File: config.mk
export PLATFORM = asap7
export DESIGN_NAME = svc_soc_lifecycle_mon
export DESIGN_NICKNAME = d
export VERILOG_FILES = /design/src/rtl/svc_soc_lifecycle_pkg.sv /design/src/rtl/svc_idle_counter.sv /design/src/rtl/svc_soc_lifecycle_mon.sv
export SDC_FILE = /design/constraint.sdc
export NUM_CORES = 1
export LEC_CHECK = 0
export ABC_AREA = 0
export BUFFER_PORTS_ARGS = -buffer_cell BUFx2_ASAP7_75t_R
export CAP_MARGIN = 40
export CORE_MARGIN = 1
export CORE_UTILIZATION = 40
export CORNER = TC
export CTS_BUF_LIST = BUFx2_ASAP7_75t_R
export CTS_CLUSTER_DIAMETER = 8
export DETAILED_ROUTE_END_ITERATION = 7
export HOLD_SLACK_MARGIN = 5.0
export PLACE_DENSITY_LB_ADDON = 0.15
export SKIP_CTS_REPAIR_TIMING = 1
export SLEW_MARGIN = 20
export SYNTH_ARGS = -nofsm -noshare
export SYNTH_HDL_FRONTEND = slang
export SYNTH_SLANG_ARGS = --single-unit
File: constraint.sdc
# times in ps, capacitances in fF
create_clock -name clk -period 510 [get_ports clk]
set_input_delay 25.5 -clock clk [delete_from_list [all_inputs] [get_ports clk]]
set_output_delay 25.5 -clock clk [all_outputs]
set_load 2 [all_outputs]
File: src/rtl/svc_soc_lifecycle_pkg.sv
// Shared types for the SoC lifecycle monitor: run-state encoding and reported status codes.
package svc_soc_lifecycle_pkg;

  typedef enum logic [2:0] {
    IDLE    = 3'd0,
    RUN     = 3'd1,
    PASS    = 3'd2,
    FAIL    = 3'd3,
    TIMEOUT = 3'd4
  } state_t;

  typedef enum logic [1:0] {
    STATUS_NONE    = 2'd0,
    STATUS_PASS    = 2'd1,
    STATUS_FAIL    = 2'd2,
    STATUS_TIMEOUT = 2'd3
  } status_t;

endpackage

File: src/rtl/svc_idle_counter.sv
// Single-channel idle counter: clears on activity, saturates at the last count, and flags
// expiry when an enabled channel sits at the last count with no activity this cycle.
module svc_idle_counter
  import svc_soc_lifecycle_pkg::*;
#(
  parameter int unsigned WATCHDOG_CYCLES = 500_000
) (
  input  logic clk,
  input  logic rst_n,
  input  logic clr,
  input  logic en,
  input  logic activity,
  output logic expire
);

  localparam int unsigned CNT_W = $clog2(WATCHDOG_CYCLES);
  localparam logic [CNT_W-1:0] CNT_LAST = CNT_W'(WATCHDOG_CYCLES - 1);

  logic [CNT_W-1:0] cnt_q, cnt_d;

  // Saturating at the last count keeps masked channels from wrapping.
  always_comb begin
    cnt_d = cnt_q;
    if (clr || activity) begin
      cnt_d = '0;
    end else if (cnt_q != CNT_LAST) begin
      cnt_d = cnt_q + CNT_W'(1);
    end
  end

  always_ff @(posedge clk or negedge rst_n) begin
    if (!rst_n) begin
      cnt_q <= '0;
    end else begin
      cnt_q <= cnt_d;
    end
  end

  assign expire = en && !activity && (cnt_q == CNT_LAST);

endmodule

File: src/rtl/svc_soc_lifecycle_mon.sv
// Multi-channel run lifecycle monitor: software exit, per-channel idle watchdog, global cycle limit.
// Optional liveness toggle on heartbeat enabled by SVC_SOC_LIFECYCLE_MON_HEARTBEAT_EN.
module svc_soc_lifecycle_mon
  import svc_soc_lifecycle_pkg::*;
#(
  parameter int unsigned NUM_CH          = 2,
  parameter int unsigned WATCHDOG_CYCLES = 500_000,
  parameter int unsigned MAX_CYCLES      = 0,
  parameter int unsigned CODE_W          = 8,
  parameter int unsigned CYC_W           = 32
) (
  input  logic              clk,
  input  logic              rst_n,
  input  logic              start,
  input  logic              clear,
  input  logic [NUM_CH-1:0] ch_mask,
  input  logic [NUM_CH-1:0] activity,
  input  logic              exit_valid,
  input  logic [CODE_W-1:0] exit_code,
  output logic              running,
  output logic              done,
  output logic [1:0]        status,
  output logic [CODE_W-1:0] code_q,
  output logic [NUM_CH-1:0] timeout_ch,
  output logic              limit_hit,
  output logic [CYC_W-1:0]  cycles,
  output logic              heartbeat
);

  localparam bit LIMIT_EN = (MAX_CYCLES != 0);
  localparam logic [CYC_W-1:0] LIMIT_LAST = LIMIT_EN ? CYC_W'(MAX_CYCLES - 1) : '0;

  state_t              state_q, state_d;
  status_t             status_q, status_d;
  logic [NUM_CH-1:0]   mask_q, mask_d;
  logic [CODE_W-1:0]   exit_code_q, exit_code_d;
  logic [NUM_CH-1:0]   tch_q, tch_d;
  logic                limit_q, limit_d;
  logic [CYC_W-1:0]    cycles_q, cycles_d;
  logic                running_q, running_d;
  logic                done_q, done_d;

  logic                in_run_c, start_run_c, limit_now_c;
  logic [NUM_CH-1:0]   expire_c;

  assign in_run_c    = (state_q == RUN);
  assign start_run_c = (state_q == IDLE) && start;
  assign limit_now_c = LIMIT_EN && (cycles_q == LIMIT_LAST);

  for (genvar i = 0; i < NUM_CH; i++) begin : g_ch
    svc_idle_counter #(
      .WATCHDOG_CYCLES(WATCHDOG_CYCLES)
    ) u_idle_cnt (
      .clk      (clk),
      .rst_n    (rst_n),
      .clr      (start_run_c),
      .en       (mask_q[i] && in_run_c),
      .activity (activity[i]),
      .expire   (expire_c[i])
    );
  end

  // Next-state and registered-output logic; exit beats any timeout on the same cycle.
  always_comb begin
    state_d     = state_q;
    status_d    = status_q;
    mask_d      = mask_q;
    exit_code_d = exit_code_q;
    tch_d       = tch_q;
    limit_d     = limit_q;
    cycles_d    = cycles_q;
    unique case (state_q)
      IDLE: begin
        if (start) begin
          state_d     = RUN;
          status_d    = STATUS_NONE;
          mask_d      = ch_mask;
          exit_code_d = '0;
          tch_d       = '0;
          limit_d     = 1'b0;
          cycles_d    = '0;
        end
      end
      RUN: begin
        cycles_d = (cycles_q == '1) ? cycles_q : cycles_q + CYC_W'(1);
        if (exit_valid) begin
          exit_code_d = exit_code;
          if (exit_code == '0) begin
            state_d  = PASS;
            status_d = STATUS_PASS;
          end else begin
            state_d  = FAIL;
            status_d = STATUS_FAIL;
          end
        end else if ((|expire_c) || limit_now_c) begin
          state_d  = TIMEOUT;
          status_d = STATUS_TIMEOUT;
          tch_d    = expire_c;
          limit_d  = limit_now_c;
        end
      end
      PASS, FAIL, TIMEOUT: begin
        if (clear) begin
          state_d = IDLE;
        end
      end
      default: state_d = IDLE;
    endcase
    running_d = (state_d == RUN);
    done_d    = (state_d == PASS) || (state_d == FAIL) || (state_d == TIMEOUT);
  end

  always_ff @(posedge clk or negedge rst_n) begin
    if (!rst_n) begin
      state_q     <= IDLE;
      status_q    <= STATUS_NONE;
      mask_q      <= '0;
      exit_code_q <= '0;
      tch_q       <= '0;
      limit_q     <= 1'b0;
      cycles_q    <= '0;
      running_q   <= 1'b0;
      done_q      <= 1'b0;
    end else begin
      state_q     <= state_d;
      status_q    <= status_d;
      mask_q      <= mask_d;
      exit_code_q <= exit_code_d;
      tch_q       <= tch_d;
      limit_q     <= limit_d;
      cycles_q    <= cycles_d;
      running_q   <= running_d;
      done_q      <= done_d;
    end
  end

  assign running    = running_q;
  assign done       = done_q;
  assign status     = status_q;
  assign code_q     = exit_code_q;
  assign timeout_ch = tch_q;
  assign limit_hit  = limit_q;
  assign cycles     = cycles_q;

`ifdef SVC_SOC_LIFECYCLE_MON_HEARTBEAT_EN
  localparam int unsigned HB_BIT = (CYC_W > 16) ? 15 : CYC_W - 1;

  logic hb_q, hb_d;

  // Toggle on each falling edge of the chosen cycle bit, i.e. once per 2^16 RUN cycles.
  always_comb begin
    hb_d = hb_q;
    if (in_run_c && cycles_q[HB_BIT] && !cycles_d[HB_BIT]) begin
      hb_d = ~hb_q;
    end
  end

  always_ff @(posedge clk or negedge rst_n) begin
    if (!rst_n) begin
      hb_q <= 1'b0;
    end else begin
      hb_q <= hb_d;
    end
  end

  assign heartbeat = hb_q;
`else
  assign heartbeat = 1'b0;
`endif

endmodule

File: asap7_excerpts/config.mk
# Some lines of asap7/config.mk
# The design's config.mk overrides what is set with ?=.
export DONT_USE_CELLS          = *x1p*_ASAP7* *xp*_ASAP7*
export DONT_USE_CELLS          += SDF* ICG*
export IO_PLACER_H             ?= M4
export IO_PLACER_V             ?= M5
export PLACE_DENSITY ?= 0.60
export MIN_ROUTING_LAYER       ?= M2
export MIN_CLK_ROUTING_LAYER   ?= M4
export MAX_ROUTING_LAYER       ?= M7
File: asap7_excerpts/tech.lef
# Some lines of asap7/lef/asap7_tech_1x_201209.lef
LAYER M1
  TYPE ROUTING ;
  DIRECTION VERTICAL ;
  PITCH 0.036 ;
  WIDTH 0.018 ;
END M1
LAYER M2
  TYPE ROUTING ;
  DIRECTION HORIZONTAL ;
  WIDTH 0.018 ;
  PITCH 0.045 0.036 ;
END M2
LAYER M3
  TYPE ROUTING ;
  DIRECTION VERTICAL ;
  PITCH 0.036 ;
  WIDTH 0.018 ;
END M3
LAYER M4
  TYPE ROUTING ;
  DIRECTION HORIZONTAL ;
  PITCH 0.048 ;
  WIDTH 0.024 ;
END M4
LAYER M5
  TYPE ROUTING ;
  DIRECTION VERTICAL ;
  PITCH 0.048 ;
  WIDTH 0.024 ;
END M5
LAYER M6
  TYPE ROUTING ;
  DIRECTION HORIZONTAL ;
  PITCH 0.064 ;
  WIDTH 0.032 ;
END M6
LAYER M7
  TYPE ROUTING ;
  DIRECTION VERTICAL ;
  PITCH 0.064 ;
  WIDTH 0.032 ;
  TYPE ROUTING ;
  DIRECTION VERTICAL ;
END M7
# Some lines of asap7/lef/asap7sc7p5t_28_R_1x_220121a.lef
SITE asap7sc7p5t
  CLASS CORE ;
  SIZE 0.054 BY 0.270 ;
END asap7sc7p5t
File: asap7_excerpts/setRC.tcl
# Some lines of asap7/setRC.tcl
# Resistance in kohm and capacitance in fF, per um of wire. Final timing uses extracted values instead.
set_layer_rc -layer M2 -resistance 4.62311E-02 -capacitance 1.84542E-01
set_layer_rc -layer M3 -resistance 3.63251E-02 -capacitance 1.53955E-01
set_layer_rc -layer M4 -resistance 2.03083E-02 -capacitance 1.89434E-01
set_layer_rc -layer M5 -resistance 1.93005E-02 -capacitance 1.71593E-01
set_layer_rc -layer M6 -resistance 1.18619E-02 -capacitance 1.76146E-01
set_layer_rc -layer M7 -resistance 1.25311E-02 -capacitance 1.47030E-01
set_wire_rc -signal -resistance 3.23151E-02 -capacitance 1.73323E-01
set_wire_rc -clock -resistance 5.13971E-02 -capacitance 1.44549E-01
File: asap7_excerpts/cells.lib
/* Excerpt of the cell library that the flow read, with its values unchanged. It holds, for a
   selection of cell families, the type with the most total area after synthesis of the first run.
   It also covers part of the worst setup path after synthesis of the first run. Some of that path's
   arcs have their delay table, with only the index points near the path's slews and loads. Where
   several tables fit an arc's edges, the slowest sets its delay; tables that set no delay on this
   path are left out. All files have the units and conditions of the first. Other cells, attributes
   and tables are omitted. */
/* asap7/lib/NLDM/asap7sc7p5t_AO_RVT_TT_nldm_211120.lib.gz */
library (asap7sc7p5t_AO_RVT_TT_nldm_211120) {
  delay_model : table_lookup;
  capacitive_load_unit (1,ff);
  leakage_power_unit : "1pW";
  time_unit : "1ps";
  voltage_unit : "1V";
  input_threshold_pct_fall : 50;
  input_threshold_pct_rise : 50;
  nom_temperature : 25;
  nom_voltage : 0.7;
  output_threshold_pct_fall : 50;
  output_threshold_pct_rise : 50;
  slew_lower_threshold_pct_fall : 10;
  slew_lower_threshold_pct_rise : 10;
  slew_upper_threshold_pct_fall : 90;
  slew_upper_threshold_pct_rise : 90;
  operating_conditions (PVT_0P7V_25C) {
    process : 1;
    temperature : 25;
    voltage : 0.7;
  }
  cell (AO21x1_ASAP7_75t_R) {
    area : 0.08748;
    leakage_power () {
      value : 121.333;
    }
    pin (Y) {
      direction : output;
      function : "(A1 * A2) + (B)";
    }
    pin (A1) {
      direction : input;
      capacitance : 0.556025;
    }
    pin (A2) {
      direction : input;
      capacitance : 0.57002;
    }
    pin (B) {
      direction : input;
      capacitance : 0.570737;
    }
  }
}
/* asap7/lib/NLDM/asap7sc7p5t_INVBUF_RVT_TT_nldm_220122.lib.gz */
library (asap7sc7p5t_INVBUF_RVT_TT_nldm_211120) {
  lu_table_template (delay_template_7x7_x1) {
    variable_1 : input_net_transition;
    variable_2 : total_output_net_capacitance;
  }
  cell (BUFx6f_ASAP7_75t_R) {
    area : 0.1458;
    pin (Y) {
      direction : output;
      function : "A";
      timing () {
        related_pin : "A";
        timing_sense : positive_unate;
        timing_type : combinational;
        cell_fall (delay_template_7x7_x1) {
          index_1 ("10, 20, 40");
          index_2 ("2.88, 5.76, 11.52, 23.04");
          values ( \
            "17.6858, 19.9362, 23.7036, 30.4251", \
            "21.2604, 23.4789, 27.2467, 33.9522", \
            "27.2737, 29.6023, 33.501, 40.2615" \
          );
        }
      }
    }
    pin (A) {
      direction : input;
      capacitance : 1.20287;
    }
  }
}
/* asap7/lib/NLDM/asap7sc7p5t_OA_RVT_TT_nldm_211120.lib.gz */
library (asap7sc7p5t_OA_RVT_TT_nldm_211120) {
  lu_table_template (delay_template_7x7_x1) {
    variable_1 : input_net_transition;
    variable_2 : total_output_net_capacitance;
  }
  cell (OA21x2_ASAP7_75t_R) {
    area : 0.10206;
    leakage_power () {
      value : 177.822;
    }
    pin (Y) {
      direction : output;
      function : "(A1 * B) + (A2 * B)";
    }
    pin (A1) {
      direction : input;
      capacitance : 0.554684;
    }
    pin (A2) {
      direction : input;
      capacitance : 0.584891;
    }
    pin (B) {
      direction : input;
      capacitance : 0.572654;
    }
  }
  cell (OAI21x1_ASAP7_75t_R) {
    area : 0.11664;
    pin (Y) {
      direction : output;
      function : "(!A1 * !A2) + (!B)";
      timing () {
        related_pin : "B";
        timing_sense : negative_unate;
        timing_type : combinational;
        when : "(!A1 * A2)";
        cell_rise (delay_template_7x7_x1) {
          index_1 ("5, 10, 20");
          index_2 ("0.72, 1.44");
          values ( \
            "5.88369, 7.38164", \
            "7.60253, 9.22537", \
            "10.0604, 12.2765" \
          );
        }
      }
    }
    pin (A1) {
      direction : input;
      capacitance : 1.1124;
    }
    pin (A2) {
      direction : input;
      capacitance : 0.952497;
    }
    pin (B) {
      direction : input;
      capacitance : 1.25069;
    }
  }
}
/* asap7/lib/NLDM/asap7sc7p5t_SEQ_RVT_TT_nldm_220123.lib */
library (asap7sc7p5t_SEQ_RVT_TT_nldm_220123) {
  lu_table_template (delay_template_7x7) {
    variable_1 : input_net_transition;
    variable_2 : total_output_net_capacitance;
  }
  cell (DFFASRHQNx1_ASAP7_75t_R) {
    area : 0.37908;
    leakage_power () {
      value : 288.555;
    }
    pin (QN) {
      direction : output;
      function : "IQN";
      timing () {
        related_pin : "CLK";
        timing_sense : non_unate;
        timing_type : rising_edge;
        cell_fall (delay_template_7x7) {
          index_1 ("5, 10");
          index_2 ("2.88, 5.76");
          values ( \
            "67.2161, 80.6453", \
            "68.9454, 82.3745" \
          );
        }
      }
    }
    pin (CLK) {
      direction : input;
      capacitance : 0.462899;
    }
    pin (D) {
      direction : input;
      capacitance : 0.561679;
    }
    pin (RESETN) {
      direction : input;
      capacitance : 0.73979;
    }
    pin (SETN) {
      direction : input;
      capacitance : 1.07945;
    }
    ff (IQN,IQNN) {
      clear : "!SETN";
      clocked_on : "CLK";
      next_state : "!D";
      preset : "!RESETN";
    }
  }
}
/* asap7/lib/NLDM/asap7sc7p5t_SIMPLE_RVT_TT_nldm_211120.lib.gz */
library (asap7sc7p5t_SIMPLE_RVT_TT_nldm_211120) {
  lu_table_template (delay_template_7x7_x1) {
    variable_1 : input_net_transition;
    variable_2 : total_output_net_capacitance;
  }
  cell (AND3x1_ASAP7_75t_R) {
    area : 0.08748;
    leakage_power () {
      value : 100.76;
    }
    pin (Y) {
      direction : output;
      function : "(A * B * C)";
    }
    pin (A) {
      direction : input;
      capacitance : 0.589755;
    }
    pin (B) {
      direction : input;
      capacitance : 0.553015;
    }
    pin (C) {
      direction : input;
      capacitance : 0.55229;
    }
  }
  cell (OR4x1_ASAP7_75t_R) {
    area : 0.10206;
    pin (Y) {
      direction : output;
      function : "(A) + (B) + (C) + (D)";
      timing () {
        related_pin : "C";
        timing_sense : positive_unate;
        timing_type : combinational;
        cell_fall (delay_template_7x7_x1) {
          index_1 ("5, 10, 20, 40, 80, 160");
          index_2 ("0.72, 1.44, 2.88");
          values ( \
            "35.9731, 40.037, 46.6531", \
            "37.0221, 41.0928, 47.6996", \
            "39.0437, 43.1296, 49.7185", \
            "42.902, 46.9748, 53.553", \
            "48.9047, 53.1594, 59.9944", \
            "57.799, 62.252, 69.3914" \
          );
        }
      }
      timing () {
        related_pin : "D";
        timing_sense : positive_unate;
        timing_type : combinational;
        cell_fall (delay_template_7x7_x1) {
          index_1 ("20, 40, 80");
          index_2 ("0.72, 1.44, 2.88, 5.76, 11.52");
          values ( \
            "39.549, 43.6281, 50.2253, 61.2706, 80.98", \
            "42.9612, 47.0284, 53.5922, 64.6341, 84.3385", \
            "47.8582, 52.0525, 58.8766, 70.0989, 89.9795" \
          );
        }
      }
    }
    pin (A) {
      direction : input;
      capacitance : 0.596175;
    }
    pin (B) {
      direction : input;
      capacitance : 0.551855;
    }
    pin (C) {
      direction : input;
      capacitance : 0.547777;
    }
    pin (D) {
      direction : input;
      capacitance : 0.567232;
    }
  }
  cell (OR5x1_ASAP7_75t_R) {
    area : 0.11664;
    pin (Y) {
      direction : output;
      function : "(A) + (B) + (C) + (D) + (E)";
      timing () {
        related_pin : "C";
        timing_sense : positive_unate;
        timing_type : combinational;
        cell_fall (delay_template_7x7_x1) {
          index_1 ("10, 20, 40, 80");
          index_2 ("2.88, 5.76, 11.52");
          values ( \
            "55.9246, 67.7961, 88.3239", \
            "57.9767, 69.8347, 90.3825", \
            "61.8386, 73.7033, 94.2386", \
            "68.5777, 80.5696, 101.269" \
          );
        }
      }
    }
    pin (A) {
      direction : input;
      capacitance : 0.516661;
    }
    pin (B) {
      direction : input;
      capacitance : 0.469667;
    }
    pin (C) {
      direction : input;
      capacitance : 0.468006;
    }
    pin (D) {
      direction : input;
      capacitance : 0.468636;
    }
    pin (E) {
      direction : input;
      capacitance : 0.505944;
    }
  }
}
* The excerpt's cells in the synthesized netlist of the first run *
instances and area
  cell              number  area of all instances (µm²)
  DFFASRHQNx1       89      33.738
  AND3x1            45      3.937
  AO21x1            32      2.799
  OA21x2            27      2.756
  OR4x1             22      2.245
  OAI21x1           17      1.983
  OR5x1             9       1.050
  BUFx6f            3       0.437
  other types (24)  244     20.179
  total             488     69.124

* Worst setup path after synthesis of the first run, arc by arc *
OpenSTA, ideal clock, no wires.

start of the path
  kind = register -> register
  launch clock arrival = 0.0 ps

arcs
  cell         arc        transitions   input transition (ps)  fanout  load capacitance (fF)  arc delay (ps)
  DFFASRHQNx1  CLK -> QN  rise -> fall  0.0                    4       3.01                   66.1
  OR4x1        D -> Y     fall -> fall  39.0                   7       4.12                   58.2
  OR5x1        C -> Y     fall -> fall  36.8                   7       4.18                   66.6
  OR4x1        C -> Y     fall -> fall  40.0                   1       1.20                   45.6
  BUFx6f       A -> Y     fall -> fall  17.7                   9       7.03                   23.5
  OR4x1        C -> Y     fall -> fall  12.8                   4       2.53                   46.7
  OR4x1        D -> Y     fall -> fall  26.6                   1       1.25                   43.7
  OAI21x1      B -> Y     fall -> rise  18.1                   1       0.56                   9.1

at the end point
  arrival time = 359.5 ps
  required time = 482.1 ps
  setup slack = 122.6 ps

==> impl_metrics.py, run 1 <==
metrics = {
    "cells_and_area": {
        "nets": 695,
        "area_growth_pct": 21.26,
        "final-instance-count-excl-fill": 779,
        "drive_above_1_share_pct": 28.70,
        "insertedDiodeCount": 0,
        "fin_util_pct": 49.49,
        "final_cell_area_um2": 83.82,
    },
    "global_routing": {
        "grt_pass1_wl_um": 2250,
        "grt_pass1_vias": 4627,
        "grt_use_total_pct": 7.445,
        "grt_max_degree": 29,
        "gr-total-overflow": 0,
    },
    "min_path": {
        "min-delay-start": "activity[1]",
        "min_to": "timeout_ch[1]",
        "hold_depth": 5,
        "hold_path.class": "in -> reg",
    },
    "critical_path": {
        "r2r_slack_ps": 66,
        "r2r_cells": 7,
        "rr_startpoint": "cycles[1]",
        "end_kind": "flip-flop",
        "worstPathRequired_ps": 561,
        "crit_type": "reg -> reg",
        "cp-start-kind": "flip-flop",
        "arrival_ps": 495,
        "rr_endpoint": "cycles[17]",
        "worst-path-max-fanout": 20,
    },
    "sta": {
        "fmax_ghz": 2.253,
        "hold_viol_final": 0,
        "skew_ps": 8.141,
        "setup_viol": 0,
        "post-route-period-util_pct": 87.04,
        "grt_setup_unrepaired": "false",
        "maxSlewViolCount": 0,
        "post-route-min-period_ps": 443.9,
        "fin_ws_ps": 66.12,
        "worst_slew_margin_rel_pct": 58.34,
        "fin_tns_setup_ps": 0,
        "hold_ws_ps": 12.54,
        "worst_pin_slew_ps": 133.3,
    },
    "synthesis": {
        "netlist_area_um2": 69.12,
        "ys_types": 32,
        "synth.avg_cell_area_um2": 0.1416,
        "async_flop_share_pct": 100.0,
        "postSynthCellCount": 488,
        "synth_common_cells": "DFFASRHQNx1 (89), INVx1 (62), AND3x1 (45), AO21x1 (32)",
        "yosysMostFrequentCell": "DFFASRHQNx1",
        "yosysWarnings": 1,
        "ys_top_cells_by_area": "DFFASRHQNx1 (49%), AND3x1 (5.7%), AO21x1 (4.0%)",
        "synth-seq-cells": 89,
        "yosysTopAreaCell": "DFFASRHQNx1",
        "synthDominantCellAreaShare_pct": 48.81,
        "synth_seq_area_share_pct": 48.81,
        "ys.flop_type": "DFFASRHQNx1",
    },
    "pwr": {
        "powerDensity_nw_per_um2": 6047,
        "p_leak_nw": 59.00,
        "design_power_total_uw": 506.8,
        "peakVddDrop_uv": 2148,
    },
    "detailed_routing": {
        "wl_m2_um": 590,
        "drc": 0,
        "highest_layer": "M5",
        "via_count": 5257,
        "ant_nets": 0,
        "dr.pass1.iters": 4,
        "wirelength_um": 1407,
        "routedWlPerCell_um": 1.806,
        "first_iter_violations": 132,
        "wl_m3_um": 675,
        "wl_m4_um": 103,
        "vias_per_cell": 6.748,
    },
    "placed_design": {
        "dp.cells": 723,
        "portBuffers": 62,
        "detailed_place.area_um2": 79.77,
        "place_hpwl_um": 999.4,
        "place.gp.congestion": 0.5799,
        "place_ws_ps": 77.77,
    },
    "clock_network": {
        "cts_max_level": 3,
        "clock_path_buffers": 2,
        "numCtsBuffers": 9,
        "cts_tree": "built",
        "clock_latency_ps": 70,
        "clkTransAtPathRegs_ps": 43,
        "cts.sinks": 89,
        "root_buffer": "BUFx2",
    },
    "floorplanning": {
        "core_area_um2": 169.4,
        "fp.dieW_um": 15.15,
        "rows": 48,
        "fp.dieH_um": 15.15,
        "dieArea_um2": 229.4,
        "start_util_pct": 40.81,
        "pin_count": 65,
    },
    "run_status": {
        "status": "completed",
    },
    "job": {
        "max_cap_violations": 0,
    },
}
-- placed cells by master (no fill, tap or decap), drive strengths merged --
cell type,count
AO21,32
XOR2,5
XNOR2,1
AOI22,5
AND5,3
AOI21,5
OAI21,17
TIELO,2
OAI22,1
BUF,116
INV,69
OR3,31
OR5,9
AO22,3
OA211,5
NOR2,24
AND3,45
AND4,12
NAND3,1
OR2,14
OR4,22
OA21,27
DFFASRHQN,89
AND2,19
NOR3,1
AO32,4
TIEHI,89
NAND2,32
-- power breakdown --
group	total (mW)	switching (mW)	internal [mW]
logic	0.228	0.134	0.0938
clock network	0.0944	0.0716	0.0228
registers	0.185	0.0200	0.165
-- area by class of cell --
class | instances | area, um2
tap | 96 | 2.799
clock inverter | 7 | 0.4811
timing repair buffer | 107 | 8.354
fill | 890 | 85.54
tie | 91 | 3.980
inverter | 62 | 2.712
clock buffer | 9 | 0.6561
multi-input combinational | 318 | 31.10
sequential | 89 | 33.74
-- registers in the layout, indices dropped and copies added, names as in the netlist --
signal	cells
code_q	8
cycles	32
done	1
g_ch.u_idle_cnt.cnt_q	38
mask_q	2
running	1
state_q	3
status	2
timeout_ch	2
-- how the worst max path moves through the flow --
stage | end | slack, ps | from
3_3_place_gp | cycles[17] | 84 | cycles[3]
6_report | cycles[17] | 66 | cycles[1]
4_1_cts | cycles[17] | 68 | cycles[1]
5_1_grt | cycles[17] | 52 | cycles[3]
2_1_floorplan | cycles[31] | 123 | cycles[3]
3_5_place_dp | cycles[17] | 78 | cycles[3]
-- routing by layer --
metal	global-route usage (%)	vias to the layer above
M1	-	1978
M2	17.95	2986
M3	14.14	248
M4	2.312	45
M5	2.208	0
M6	0	0
M7	0	-
-- logic make-up (layout without fill, tap and decap cells) --
logic type	Yosys count	in the layout	share of synthesized area, %
flops	89	89	48.81
xor+xnor	6	6	1.392
simple gates	213	213	28.48
other cells	2	91	0.1266
buf+inv	79	185	6.075
compound gates	99	99	15.12
-- critical path, cell delays in order, from the launching register on --
cell and delay (ps):
DFFASRHQNx1 81, OR4x1 61, OR5x1 72, OR4x1 73
OAI21x1 28, BUFx3 47, AO21x1 31, AO32x1 26
Power figures use the tool's default switching activity.
==> run 2, diff against run 1 <==
Settings changed: BUFFER_PORTS_ARGS -buffer_cell BUFx2_ASAP7_75t_R to default, CORE_ASPECT_RATIO from default to 0.8, DONT_BUFFER_PORTS from default to 1.
==> impl_metrics.py, run 2 (synthesis results as in run 1) <==
metrics = {
    "placed_design": {
        "place_ws_ps": 74.98,
        "place.gp.congestion": 0.5800,
        "place_hpwl_um": 957.8,
        "portBuffers": 0,
    },
    "detailed_routing": {
        "wirelength_um": 1382,
        "drc": 0,
        "via_count": 4989,
        "vias_per_cell": 7.007,
        "routedWlPerCell_um": 1.941,
        "first_iter_violations": 106,
        "ant_nets": 0,
        "dr.pass1.iters": 4,
    },
    "sta": {
        "post-route-period-util_pct": 87.13,
        "fmax_ghz": 2.250,
        "fin_ws_ps": 65.61,
        "fin_tns_setup_ps": 0,
        "worst_pin_slew_ps": 139.2,
        "post-route-min-period_ps": 444.4,
        "grt_setup_unrepaired": "false",
        "maxSlewViolCount": 0,
        "setup_viol": 0,
        "skew_ps": 7.648,
        "hold_viol_final": 0,
        "worst_slew_margin_rel_pct": 56.50,
    },
    "critical_path": {
        "path_common_cell": "OR4x1",
        "crit_type": "reg -> reg",
        "r2r_slack_ps": 66,
        "crit_start": "cycles[1]",
        "cp-start-kind": "flip-flop",
        "worstPathCellList": "OR4x1 > OR5x1 > OR4x1 > OAI21x1 > BUFx3 > AO21x1 > AO32x1",
        "worst-path-max-fanout": 20,
        "end_kind": "flip-flop",
        "arrival_ps": 497,
        "rr_startpoint": "cycles[1]",
        "worstPathRequired_ps": 562,
        "r2r_cells": 7,
        "rr_endpoint": "cycles[17]",
        "crit_end": "cycles[17]",
        "cp_slowest_cell": "DFFASRHQNx1",
        "slowest_delay_ps": 80,
    },
    "clock_network": {
        "cts_tree": "built",
        "clkTransAtPathRegs_ps": 41,
        "numCtsBuffers": 9,
        "cts_max_level": 3,
        "clock_path_buffers": 2,
        "root_buffer": "BUFx2",
        "cts.sinks": 89,
        "clock_latency_ps": 70,
    },
    "cells_and_area": {
        "final_cell_mix": "DFFASRHQNx1 (89), TIEHIx1 (89), INVx1 (62)",
        "nets": 638,
        "insertedDiodeCount": 0,
        "fin_util_pct": 46.49,
        "largest_reg_flops": 38,
        "area_growth_pct": 14.28,
        "drive_above_1_share_pct": 22.20,
        "top_register": "g_ch.u_idle_cnt.cnt_q",
    },
    "floorplanning": {
        "core_area_um2": 169.9,
        "fp.dieW_um": 16.70,
        "dieArea_um2": 229.7,
        "rows": 43,
        "pin_count": 65,
        "fp.dieH_um": 13.76,
        "start_util_pct": 40.68,
    },
    "pwr": {
        "powerDensity_nw_per_um2": 6294,
        "design_power_total_uw": 497.2,
        "peakVddDrop_uv": 2300,
        "p_leak_nw": 52.51,
    },
    "global_routing": {
        "gr-total-overflow": 0,
        "grt_max_degree": 90,
        "grt_use_total_pct": 7.327,
        "grt_pass1_wl_um": 2193,
        "grt_pass1_vias": 4320,
    },
    "run_status": {
        "status": "completed",
    },
    "job": {
        "max_cap_violations": 0,
    },
    "min_path": {
        "hold_path.class": "in -> reg",
    },
}
-- run 2: critical path: cells and delay by family, from the launching register on --
kind | cells | cell delay, ps
simple gates | 3 | 209
compound gates | 3 | 87
flops | 1 | 80
buf+inv | 1 | 46
-- run 2: worst min path at each step --
stage                            start          to  depth (start not counted)  slack, ps
final                            start  cycles[31]                          2          9
after global routing      exit_code[2]   status[0]                          4          5
after CTS                        rst_n  cycles[18]                          0        -78
after detailed placement         rst_n  cycles[18]                          0          8
after global placement           rst_n  cycles[18]                          0          7
after floorplan                  rst_n   code_q[0]                          0          4
-- run 2: metrics by stage --
step,cells,hold slack (ps),area [um2]
floorplan,577,4.337,73.02
global route,712,5.286,78.99
CTS,664,-77.60,75.29
global placement,648,7.168,74.21
finish,712,8.794,78.99
detailed placement,648,7.660,74.21
-- run 2: power breakdown --
part | internal, mW | switching [mW] | leakage, nW
Sequential | 0.165 | 0.0203 | 13.0
Combinational | 0.0874 | 0.133 | 38.6
Clock | 0.0227 | 0.0685 | 0.989
Total | 0.275 | 0.222 | 52.5
-- run 2: area by class of cell --
type	count	area (um2)
fillers	906	90.91
flip-flops and latches	89	33.74
multi-input cells	318	31.10
tie cells	91	3.980
repair buffers	50	3.878
inverters	62	2.712
well taps	86	2.508
clock buffers	10	0.7290
clock inverters	6	0.3499
-- run 2: per-layer routing --
layer	track usage [%]	routed length (um)	vias up	part of all wire, %
M1	-	-	1864	-
M2	17.46	559	2808	40
M7	0	0	-	0
M3	13.51	647	270	47
M5	1.636	30	0	2.2
M4	3.561	144	47	10
M6	0	0	0	0
==> run 3, diff against run 2 <==
Settings changed: CORE_UTILIZATION 40 to 36.
==> impl_metrics.py, run 3 (synthesis results as in run 1) <==
metrics = {
    "run_status": {
        "status": "completed",
    },
    "clock_network": {
        "clkTransAtPathRegs_ps": 42,
        "root_buffer": "BUFx2",
        "clock_latency_ps": 69,
        "cts.sinks": 89,
        "clock_path_buffers": 2,
        "cts_max_level": 3,
        "numCtsBuffers": 9,
        "cts_tree": "built",
    },
    "sta": {
        "post-route-min-period_ps": 441.7,
        "worst_slew_margin_rel_pct": 55.67,
        "fin_ws_ps": 68.25,
        "hold_ws_ps": 12.82,
        "skew_ps": 7.637,
        "grt_setup_unrepaired": "false",
        "maxSlewViolCount": 0,
        "fmax_ghz": 2.264,
        "worst_pin_slew_ps": 141.9,
        "setup_viol": 0,
        "hold_viol_final": 0,
        "fin_tns_setup_ps": 0,
        "post-route-period-util_pct": 86.62,
    },
    "critical_path": {
        "arrival_ps": 494,
        "end_kind": "flip-flop",
        "worst-path-max-fanout": 20,
        "crit_type": "reg -> reg",
        "worstPathRequired_ps": 563,
        "cp-start-kind": "flip-flop",
    },
    "global_routing": {
        "gr-total-overflow": 0,
        "grt_pass1_vias": 4454,
        "grt_use_total_pct": 6.887,
        "grt_max_degree": 90,
        "grt_pass1_wl_um": 2245,
    },
    "detailed_routing": {
        "vias_per_cell": 7.142,
        "ant_nets": 0,
        "dr.pass1.iters": 4,
        "first_iter_violations": 99,
        "via_count": 5092,
        "routedWlPerCell_um": 2.034,
        "wirelength_um": 1450,
        "drc": 0,
    },
    "cells_and_area": {
        "largest_reg_flops": 38,
        "seq_area_um2": 33.74,
        "fin_util_pct": 42.07,
        "final_cell_area_um2": 78.94,
        "final-instance-count-excl-fill": 713,
        "nets": 637,
        "area_growth_pct": 14.19,
        "final_cell_mix": "DFFASRHQNx1 (89), TIEHIx1 (89), INVx1 (62)",
        "fillers": 1004,
        "insertedDiodeCount": 0,
        "top_register": "g_ch.u_idle_cnt.cnt_q",
        "multi_input_area_um2": 31.10,
        "drive_above_1_share_pct": 21.83,
    },
    "placed_design": {
        "portBuffers": 0,
        "dp.cells": 652,
        "detailed_place.area_um2": 74.33,
        "place_ws_ps": 72.29,
        "place.gp.congestion": 0.5527,
        "place_hpwl_um": 992.4,
    },
    "floorplanning": {
        "start_util_pct": 36.84,
        "core_area_um2": 187.6,
        "dieArea_um2": 251.8,
        "fp.dieH_um": 14.39,
        "pin_count": 65,
        "fp.dieW_um": 17.49,
        "rows": 45,
    },
    "pwr": {
        "p_leak_nw": 52.34,
        "design_power_total_uw": 495.8,
        "powerDensity_nw_per_um2": 6281,
        "peakVddDrop_uv": 2421,
    },
    "job": {
        "max_cap_violations": 0,
    },
    "min_path": {
        "hold_path.class": "in -> reg",
    },
}
## run 3: final cells by class
class                           count  share of cell area (%)
Tie cell                           91                   5.042
Sequential cell                    89                   42.74
Timing Repair Buffer               49                   4.821
Multi-Input combinational cell    318                   39.40
Clock inverter                      5                  0.4064
Inverter                           62                   3.436
Clock buffer                        9                  0.8312
Tap cell                           90                   3.325
## run 3: layer usage
layer / wire length (um) / up-vias / part of all wire [%] / global-route usage, %
M1: - / 1860 / - / -
M2: 604 / 2931 / 42 / 16.55
M3: 678 / 259 / 47 / 12.42
M4: 130 / 42 / 9.0 / 3.282
M5: 36 / 0 / 2.5 / 1.785
M6: 0 / 0 / 0 / 0
M7: 0 / - / 0 / 0
## run 3: worst max-delay path: stages (launching register included)
cell,delay [ps]
DFFASRHQNx1,80
OR4x1,62
OR5x1,73
OR4x1,75
OAI21x1,27
BUFx3,47
AO21x1,31
AO32x1,27
## run 3: path summary, 6_finish.rpt
check / start / to / slack, ps / depth (start not counted)
worst max-delay path: cycles[3] / cycles[17] / 68 / 7
worst min-delay path: activity[1] / timeout_ch[1] / 13 / 5
worst max register to register: cycles[3] / cycles[17] / 68 / 7
worst min register to register: cycles[31] / cycles[31] / 58 / 1
max in group asynchronous: rst_n / cycles[28] / 447 / 4
min in group asynchronous: rst_n / g_ch[1].u_idle_cnt.cnt_q[2] / 14 / 4
## run 3: where the power goes
group | total [mW] | internal [mW] | switching (mW)
Combinational | 0.220 | 0.0869 | 0.134
Clock | 0.0898 | 0.0208 | 0.0690
Sequential | 0.186 | 0.165 | 0.0207
